[src/rtl/const_div_pkg.sv]
// rtl/const_div_pkg.sv - shared types, divisor constants and the sel decode.
package const_div_pkg;

    localparam logic [5:0] DIV13 = 6'd13;
    localparam logic [5:0] DIV25 = 6'd25;
    localparam logic [5:0] DIV63 = 6'd63;
    localparam logic [5:0] DIV1  = 6'd1;

    typedef enum logic [1:0] {
        SEL_13 = 2'd0,
        SEL_25 = 2'd1,
        SEL_63 = 2'd2,
        SEL_1  = 2'd3
    } sel_e;

    typedef enum logic [1:0] {
        IDLE = 2'd0,
        RUN  = 2'd1,
        DONE = 2'd2
    } state_e;

    function automatic logic [5:0] sel_to_div(input sel_e s);
        case (s)
            SEL_13:  return DIV13;
            SEL_25:  return DIV25;
            SEL_63:  return DIV63;
            default: return DIV1;
        endcase
    endfunction

endpackage

[src/rtl/const_div_step.sv]
// rtl/const_div_step.sv - one combinational restoring-division step.
module const_div_step (
    input  logic [6:0] rem_in,
    input  logic       bit_in,
    input  logic [5:0] div,
    output logic [6:0] rem_out,
    output logic       q_bit
);

    logic [7:0] t;

    // The running remainder never exceeds 62, so the 7-bit difference cannot wrap.
    always_comb begin
        t       = {rem_in, bit_in};
        q_bit   = (t >= {2'b00, div});
        rem_out = q_bit ? (t[6:0] - {1'b0, div}) : t[6:0];
    end

endmodule

[src/rtl/const_div_seq.sv]
// rtl/const_div_seq.sv - sequential divide-by-constant (13/25/63/1), one quotient bit per cycle.
module const_div_seq
    import const_div_pkg::*;
#(
    parameter int WIDTH = 32
) (
    input  logic             clk,
    input  logic             rst,
    input  logic             in_valid,
    output logic             in_ready,
    input  logic [WIDTH-1:0] x,
    input  logic [1:0]       sel,
    output logic             out_valid,
    input  logic             out_ready,
    output logic [WIDTH-1:0] q,
    output logic [5:0]       r
);

    localparam int CNT_W = $clog2(WIDTH);

    state_e             state_q, state_d;
    logic [WIDTH-1:0]   dividend_q, dividend_d;
    logic [5:0]         div_q, div_d;
    logic [6:0]         rem_q, rem_d;
    logic [CNT_W-1:0]   cnt_q, cnt_d;

    logic [6:0]         rem_next;
    logic               q_bit;
    logic               last_step;

    const_div_step u_step (
        .rem_in  (rem_q),
        .bit_in  (dividend_q[WIDTH-1]),
        .div     (div_q),
        .rem_out (rem_next),
        .q_bit   (q_bit)
    );

    assign last_step = (cnt_q == CNT_W'(WIDTH - 1));

    always_ff @(posedge clk or posedge rst) begin
        if (rst) begin
            state_q <= IDLE;
        end else begin
            state_q <= state_d;
        end
    end

    always_comb begin
        state_d = state_q;
        case (state_q)
            IDLE:    if (in_valid) state_d = RUN;
            RUN:     if (last_step) state_d = DONE;
            DONE:    if (out_ready) state_d = IDLE;
            default: state_d = IDLE;
        endcase
    end

    always_comb begin
        in_ready  = (state_q == IDLE);
        out_valid = (state_q == DONE);
    end

    // Quotient bits enter at the LSB as dividend bits leave the MSB.
    always_comb begin
        dividend_d = dividend_q;
        div_d      = div_q;
        rem_d      = rem_q;
        cnt_d      = cnt_q;
        if (state_q == IDLE && in_valid) begin
            dividend_d = x;
            div_d      = sel_to_div(sel_e'(sel));
            rem_d      = '0;
            cnt_d      = '0;
        end else if (state_q == RUN) begin
            dividend_d = {dividend_q[WIDTH-2:0], q_bit};
            rem_d      = rem_next;
            cnt_d      = cnt_q + CNT_W'(1);
        end
    end

    always_ff @(posedge clk or posedge rst) begin
        if (rst) begin
            dividend_q <= '0;
            div_q      <= '0;
            rem_q      <= '0;
            cnt_q      <= '0;
        end else begin
            dividend_q <= dividend_d;
            div_q      <= div_d;
            rem_q      <= rem_d;
            cnt_q      <= cnt_d;
        end
    end

    assign q = dividend_q;
    assign r = rem_q[5:0];

endmodule

[config.mk]
export PLATFORM = ihp-sg13g2
export DESIGN_NAME = const_div_seq
export DESIGN_NICKNAME = d
export VERILOG_FILES = /design/src/rtl/const_div_pkg.sv /design/src/rtl/const_div_step.sv /design/src/rtl/const_div_seq.sv
export SDC_FILE = /design/constraint.sdc
export NUM_CORES = 1
export LEC_CHECK = 0
export BUFFER_PORTS_ARGS = -buffer_cell sg13g2_buf_2
export CAP_MARGIN = 25
export CORE_AREA = 20 20 122 115
export DETAILED_ROUTE_END_ITERATION = 8
export DIE_AREA = 0 0 142 135
export PLACE_DENSITY = 0.79
export SLEW_MARGIN = 5
export SYNTH_ARGS = -nofsm -noshare
export SYNTH_HDL_FRONTEND = slang
export SYNTH_SLANG_ARGS = --single-unit
[constraint.sdc]
create_clock -name clk -period 2.45 [get_ports clk]
set_input_delay 0.3675 -clock clk [delete_from_list [all_inputs] [get_ports clk]]
set_output_delay 0.3675 -clock clk [all_outputs]
set_load 0.03 [all_outputs]
==> summary.md, run 1 <==
| Metric | Value |
|---|---|
| Flops & latches, synth | 51 |
| Dpl ws | 0.963 ns |
| DIE WIDTH | 142 um |
| Clock Tree Root | buf_4 |
| Metal2 Wirelength | 5590 um |
| DP HPWL | 7820 um |
| CP Capture Type | flop |
| Largest net degree at the start of global routing | 9 |
| Final Core Density | 60.3% |
| CTS Sinks | 51 |
| Placed Cells | 374 |
| Global-route wire length before repair | 15200 um |
| Final worst slack | 0.925 ns |
| Startpoint types | flop |
| Routability cong. | 0.555 |
| Post-route minimum period | 1.52 ns |
| Post-Synthesis Cells | 292 |
| CP Max Fanout | 8 |
| Cell area after layout | 0.00557 mm2 |
| Crit path required time | 2.55 ns |
| Worst setup path category | reg2reg |
| Remaining Overflow, GRT | 0 |
| Status | finished, final reports clean |
| Initial Util | 51.3% |
| Hold path start | div_q[0] |
| # resized after CTS | 0 |
| Initial antenna violation count | 0 |
| Crit-path max cell delay | 0.23 ns |
| Seq/Total Area, Yosys | 52.8% |
| Share of layout cells above drive strength 1 | 23.2% |
| Clk Latency, worst-skew pair | 0.23 ns |
| WL per Instance | 25.0 um |
| Reg2Reg Capture Point | rem_q[1] |
| Worst hold path class | reg2reg |
| DRC Markers | 0 |
| Vias in the first global route | 2408 |
| Diodes inserted | 0 |
| Max-fanout violation count | 0 |
| Multi-input gate area | 0.00197 mm2 |
| Die Height | 135 um |
| Area growth from synthesis to layout | 17.5% |
| GR Layer Usage Metal4 | 0% |
| Most Crowded Layer GR | Metal2 |
| IO buf count | 77 |
| Clk slew on worst S/H paths | 0.05 ns |
| Initial DRC count | 147 |
| Ys Warns | 1 |
| Reg-to-Reg Start | q[31] |
| Crit path max-delay cell type | dfrbpq_1 |
| Setup Skew | 0.00551 ns |
| RSZ-0062 raised after global routing | false |
| FF-to-FF setup slack | 0.93 ns |
| WP data arrival | 1.63 ns |
| Setup TNS | 0 ns |
| Power Total | 3.93 mW |
| Cell Area, Synth | 0.00474 mm2 |
| DRT antenna net count | 0 |
| Critical path's most frequent cell | nand4_1 |
| Metal3 WL post-DR | 3830 um |
| Fillers | 501 |
| Max clock buf depth | 2 |
| Total die area | 0.0192 mm2 |
| H-Tree Depth | 3 |
| Routed wire length | 9700 um |
| Pleak | 259 nW |
| Worst Hold Depth | 1 |
| Slew headroom | 86.3% |
| Mapped Avg Cell Area | 16.2 um2 |
| Netlist cell types | 31 |
| Metal4 routed WL | 270 um |
| Syn nets | 330 |
| Period Utilization, post-route | 62.2% |
| Main combinational cell family by area after synthesis | simple AND/OR/NAND/NOR gates |
| Mux share of post-synthesis cell area | 0.383% |
| CTS tree | built |
| Crit path cell chain | nor2b_1 > a221oi_1 > a21o_2 > nand4_1 > and4_2 > buf_1 > or4_1 > nand4_1 |
| CP Launch Point | q[31] |
| Hold Vio Cnt, Final | 0 |
| Post-DP Area | 0.00541 mm2 |
| Worst-Margin Slew | 0.344 ns |
| GR Metal2 Demand/Resource | 19.5% |
| Hold slack | 0.300 ns |
| Setup repair bufs after CTS | 0 |
| Hold EP | div_q[0] |
| VDD IR-drop max | 9.26 mV |
| Core area | 0.00923 mm2 |
| Pwr dens | 706 mW/mm2 |
| Max Transition Viols Final | 0 |
| Max cap viols | 0 |
| Fin cells | 388 |
| Compound-cell area share of the yosys netlist | 14.1% |
| DR vias | 2312 |
| Total CTS buffers | 9 |
| Std cell rows | 24 |
| FF/Latch Area | 0.00250 mm2 |
| Setup violators final | 0 |
| GR Util Metal3 | 10.4% |
| Post-CTS Hold Buffers | 0 |
| Reg2Reg Depth | 8 |
| Simple-gate share of the synthesized area | 24.8% |
| Tap cells | 0 |
| DRT Pass-1 Iters | 4 |
| IO Pins | 78 |
| Fin nets | 423 |
| All-Layer GR Usage | 7.18% |
| XOR/XNOR Fraction of Synth Area | 2.15% |
| Fmax | 656 MHz |
| Vias/cell | 5.96 |
[flip-flops by register name (all words and copies together) (netlist names)]
register and count:
div_q 5, cnt_q 5, rem_q 7, state_q 2, q 32
[layout make-up]
| cell class | count | share of cell area (%) |
|---|---|---|
| clock buffer | 9 | 2.35 |
| clock inverter | 5 | 0.489 |
| inverter | 5 | 0.489 |
| multi-input combinational | 211 | 35.3 |
| sequential | 51 | 44.9 |
| timing repair buffer | 107 | 16.5 |
[cells in the mapped netlist, drive strengths merged]
library cell	instances	area, um2
nand4	6	65.3
nand3	15	136
and2	3	27.2
or2	3	30.8
nor4	3	32.7
inv	5	27.2
nor2b	6	54.4
xnor2	3	43.5
a221oi	3	43.5
a21o	6	78.0
a21oi	9	81.6
nor2	11	79.8
buf	25	245
o21ai	12	109
mux2	1	18.1
nand3b	1	12.7
dfrbpq	51	2500
nand2b	11	99.8
a22oi	33	358
nand2	73	530
nor3	2	18.1
and4	2	30.8
or4	4	58.1
xor2	4	58.1
[cell usage in the layout (no fill, tap or decap)]
cell type  netlist  layout
buf_2            1      77
nand2_1         73      73
dfrbpq_1        51      51
a22oi_1         33      33
buf_1           21      30
nand3_1         15      15
o21ai_1         12      12
nor2_1          11      11
nand2b_1        11      11
inv_1            5      10
a21oi_1          9       9
buf_4            1       9
nor2b_1          6       6
nand4_1          6       6
a21o_1           5       5
xor2_1           4       4
or4_1            4       4
and2_1           3       3
a221oi_1         3       3
xnor2_1          3       3
nor4_1           3       3
or2_2            2       2
nor3_1           2       2
and4_1           1       1
or2_1            1       1
a21o_2           1       1
and4_2           1       1
nand3b_1         1       1
mux2_1           1       1
[kinds of logic after synthesis]
group,count (synthesis)
compound gates,63
mux,1
xor+xnor,7
simple gates,140
buf+inv,30
flops,51
[how the worst max path moves through the flow]
stage,endpoint
3_3_place_gp,rem_q[1]
5_1_grt,rem_q[1]
2_1_floorplan,cnt_q[0]
6_report,rem_q[1]
4_1_cts,q[0]
3_5_place_dp,q[0]
[routing by layer]
metal,up-vias,share of wire [%]
Metal5,-,0
Metal4,0,2.8
Metal3,42,40
Metal2,1022,58
Metal1,1248,-
[where the power goes]
part / total [mW] / internal (mW) / switching [mW]
registers: 1.94 / 1.71 / 0.229
logic: 1.68 / 0.669 / 1.01
clock network: 0.314 / 0.141 / 0.173
[critical path: cells and delay by family, from the launching register on]
kind	cells	cell delay (ns)
compound gates	2	0.34
flops	1	0.23
buf+inv	1	0.17
simple gates	5	0.66
Power figures use the tool's default switching activity.
==> run 2: changes to the inputs <==
--- a/config.mk
+++ b/config.mk
@@ -5,12 +5,13 @@
 export SDC_FILE = /design/constraint.sdc
 export NUM_CORES = 1
 export LEC_CHECK = 0
+export ABC_AREA = 1
 export BUFFER_PORTS_ARGS = -buffer_cell sg13g2_buf_2
 export CAP_MARGIN = 25
-export CORE_AREA = 20 20 122 115
+export CORE_AREA = 20 20 123 116
 export DETAILED_ROUTE_END_ITERATION = 8
-export DIE_AREA = 0 0 142 135
-export PLACE_DENSITY = 0.79
+export DIE_AREA = 0 0 143 136
+export PLACE_DENSITY = 0.76
 export SLEW_MARGIN = 5
 export SYNTH_ARGS = -nofsm -noshare
 export SYNTH_HDL_FRONTEND = slang
==> constraint.sdc (replaced) <==
create_clock -name clk -period 1.3 [get_ports clk]
set_input_delay 0.195 -clock clk [delete_from_list [all_inputs] [get_ports clk]]
set_output_delay 0.195 -clock clk [all_outputs]
set_load 0.03 [all_outputs]
==> summary.md, run 2 <==
| Metric | Value |
|---|---|
| Post-synth top cells | 51 x dfrbpq_1, 47 x inv_1, 45 x o21ai_1 (was 73 x nand2_1, 51 x dfrbpq_1, 33 x a22oi_1) |
| Core area | 0.00932 mm2 (was 0.00923 mm2) |
| Commonest non-fill, non-tap cell in the layout | buf_2 (unchanged) |
| Remaining Overflow, GRT | 0 (unchanged) |
| Clock Tree Root | buf_4 (unchanged) |
| Hold Vio Cnt, Final | 0 (unchanged) |
| XOR/XNOR Fraction of Synth Area | 3.31% (was 2.15%) |
| H-Tree Depth | 3 (unchanged) |
| Post-Synthesis Cells | 274 (was 292) |
| VDD IR-drop max | 13.7 mV (was 9.26 mV) |
| Global-route wire length before repair | 14900 um (was 15200 um) |
| Fraction of power spent switching nets | 35.8% (was 35.9%) |
| Seq pwr share | 47.1% (was 49.3%) |
| IO buf count | 77 (unchanged) |
| CP Max Fanout | 4 (was 8) |
| Initial antenna violation count | 0 (unchanged) |
| Largest register FFs | 32 (unchanged) |
| Worst hold path class | in2reg (was reg2reg) |
| Clk Latency, worst-skew pair | 0.23 ns (about the same) |
| Reg2Reg Depth | 16 (was 8) |
| P_int | 4.88 mW (was 2.52 mW) |
| Hold slack | 0.158 ns (was 0.300 ns) |
| FF/Latch Area | 0.00250 mm2 (about the same) |
| Multi-input gate area | 0.00151 mm2 (was 0.00197 mm2) |
| Clk network pwr share | 7.9% (was 8.0%) |
| Final worst slack | -0.0217 ns (was 0.925 ns) |
| Mapped Avg Cell Area | 16.0 um2 (was 16.2 um2) |
| Pwr dens | 1350 mW/mm2 (was 706 mW/mm2) |
| Clk slew on worst S/H paths | 0.05 ns (about the same) |
| Initial Util | 47.1% (was 51.3%) |
| Diodes inserted | 0 (unchanged) |
| DRT antenna net count | 0 (unchanged) |
| Status | finished, violations left (was finished, final reports clean) |
| Max clock buf depth | 2 (unchanged) |
| Main combinational cell family by area after synthesis | compound AO/OA/AOI/OAI gates (was simple AND/OR/NAND/NOR gates) |
| Most frequent cells in the layout | 89 x buf_2, 51 x inv_1, 48 x dfrbpq_1, 45 x o21ai_1, 41 x buf_1 (was 77 x buf_2, 73 x nand2_1, 51 x dfrbpq_1, 33 x a22oi_1, 30 x buf_1) |
| Largest net degree at the start of global routing | 9 (unchanged) |
| Worst setup path category | reg2reg (unchanged) |
| Yosys top cell by area | dfrbpq_1 (unchanged) |
| Total die area | 0.0194 mm2 (was 0.0192 mm2) |
| Setup violators final | 3 (was 0) |
| Period Utilization, post-route | 102% (was 62.2%) |
| RSZ-0062 raised after global routing | true (was false) |
| DR vias | 2251 (was 2312) |
| Die Height | 136 um (was 135 um) |
| Ys Warns | 1 (unchanged) |
| Share of layout cells above drive strength 1 | 31.0% (was 23.2%) |
| Routed wire length | 9750 um (was 9700 um) |
| Total CTS buffers | 9 (unchanged) |
| Startpoint types | flop (unchanged) |
| Crit path required time | 1.42 ns (was 2.55 ns) |
| Std cell rows | 24 (unchanged) |
| P_sw | 2.72 mW (was 1.41 mW) |
| Cell Area, Synth | 0.00439 mm2 (was 0.00474 mm2) |
| WP data arrival | 1.44 ns (was 1.63 ns) |
| Most common cell in the netlist | dfrbpq_1 (was nand2_1) |
| Netlist cell types | 22 (was 31) |
| Fillers | 524 (was 501) |
| Max Transition Viols Final | 0 (unchanged) |
| Max cap viols | 0 (unchanged) |
| Mux share of post-synthesis cell area | 0% (was 0.383%) |
| Fmax | 757 MHz (was 656 MHz) |
| Syn nets | 312 (was 330) |
| Fin nets | 438 (was 423) |
| Top_reg_cell synth | dfrbpq_1 (unchanged) |
| Seq/Total Area, Yosys | 56.9% (was 52.8%) |
| Flops & latches, synth | 51 (unchanged) |
| All-Layer GR Usage | 7.11% (was 7.18%) |
| Share of the synthesized area in the top cell type | 56.9% (was 52.8%) |
| DIE WIDTH | 143 um (was 142 um) |
| Max-fanout violation count | 0 (unchanged) |
| Routability cong. | 0.516 (was 0.555) |
| Area growth from synthesis to layout | 28.6% (was 17.5%) |
| Tap cells | 0 (unchanged) |
| Post-route minimum period | 1.32 ns (was 1.52 ns) |
| Top area cells in the synthesized netlist | dfrbpq_1 57%, o21ai_1 9.3%, a22oi_1 7.9%, inv_1 5.8%, nand2_1 4.6% (was dfrbpq_1 53%, nand2_1 11%, a22oi_1 7.6%, buf_1 3.2%, nand3_1 2.9%) |
| Worst Hold Depth | 3 (was 1) |
| Initial DRC count | 90 (was 147) |
| IO Pins | 78 (unchanged) |
| Worst-Margin Slew | 0.230 ns (was 0.344 ns) |
| Setup Skew | 0.00544 ns (was 0.00551 ns) |
| WL per Instance | 24.2 um (was 25.0 um) |
| CTS Sinks | 51 (unchanged) |
| DRT Pass-1 Iters | 4 (unchanged) |
| Compound-cell area share of the yosys netlist | 18.9% (was 14.1%) |
| DP HPWL | 7570 um (was 7820 um) |
| Cell area after layout | 0.00565 mm2 (was 0.00557 mm2) |
| Failing checks | setup timing |
| Post-DP Area | 0.00526 mm2 (was 0.00541 mm2) |
| CP Capture Type | flop (unchanged) |
| DRC Markers | 0 (unchanged) |
| Slew headroom | 90.8% (was 86.3%) |
| Vias/cell | 5.59 (was 5.96) |
| CTS tree | built (unchanged) |
| Vias in the first global route | 2263 (was 2408) |
| Simple-gate share of the synthesized area | 11.2% (was 24.8%) |
| Pleak | 257 nW (was 259 nW) |
| Gate power share | 45.1% (was 42.7%) |
run 2: cell count changes after synthesis, sizes merged, moves of 4 or more:
cell    delta
buf        -6
nand2b     -9
o21ai     +33
inv       +45
nor2b      -4
a21o       -5
nand3     -10
or4        -4
nand4      -5
nand2     -39
xnor2      +6
run 2: final cells by class:
cell class	instances	share of cell area, %
Clock inverter	5	0.482
Clock buffer	9	2.31
Sequential cell	51	44.3
Timing Repair Buffer	134	21.1
Multi-Input combinational cell	154	26.7
Inverter	50	5.14
run 2: metal layers:
metal   GRT usage (%)  up-vias  wire, um
Metal1              -     1195         -
Metal2           20.0      984      5760
Metal3           9.53       67      3690
Metal4          0.244        5       288
Metal5              0        -         9
run 2: power groups by stage:
stage	sequential (mW)	clock, mW	combinational (mW)
2_1_floorplan	3.95	0	1.62
3_3_place_gp	3.57	0	2.88
3_5_place_dp	3.60	0	2.97
4_1_cts	3.57	0.618	3.26
5_1_grt	3.65	0.666	3.77
6_report	3.58	0.597	3.42
run 2: path summary, 6_finish.rpt:
check,start,end,slack (ns)
max,div_q[0],rem_q[1],-0.02
min,x[20],q[20],0.16
max in group asynchronous,rst,div_q[4],0.71
min reg2reg,rem_q[6],rem_q[6],0.31
max reg2reg,div_q[0],rem_q[1],-0.02
min in group asynchronous,rst,q[18],0.29
run 2: cells by family after synthesis:
group | count (synthesis)
buf+inv | 69
flops | 51
xor+xnor | 10
simple gates | 59
compound gates | 85
run 2: repair_timing:
item,CTS,global route
endpoints found under the setup margin,6,8
setup buffers,22,4
pin swaps,3,7
gates resized for setup,5,17
hold buffers,0,0
run 2: metrics by stage:
step | cells | utilization, % | total power, mW | worst slack, ns | setup TNS [ns]
floorplan | 274 | - | 5.58 | 0.00351 | 0
global placement | 371 | 56.5 | 6.45 | 0.0484 | 0
detailed placement | 371 | 56.5 | 6.56 | -0.0534 | -0.208
CTS | 407 | 60.1 | 7.44 | -0.0292 | -0.112
global route | 403 | 60.6 | 8.08 | -0.118 | -0.606
finish | 403 | 60.6 | 7.60 | -0.0217 | -0.0442
run 2: worst max-delay path, stage by stage, from the launching register on:
cell,delay (ns)
dfrbpq_2,0.21
inv_4,0.03
nor2_2,0.06
o21ai_1,0.08
nand2_1,0.05
nand2_2,0.06
nand2_2,0.04
nand2_2,0.06
nand2_2,0.04
nand2_2,0.06
nand2_2,0.04
nand4_1,0.09
buf_4,0.11
buf_2,0.10
a21oi_2,0.07
o21ai_1,0.07
nand2_1,0.04
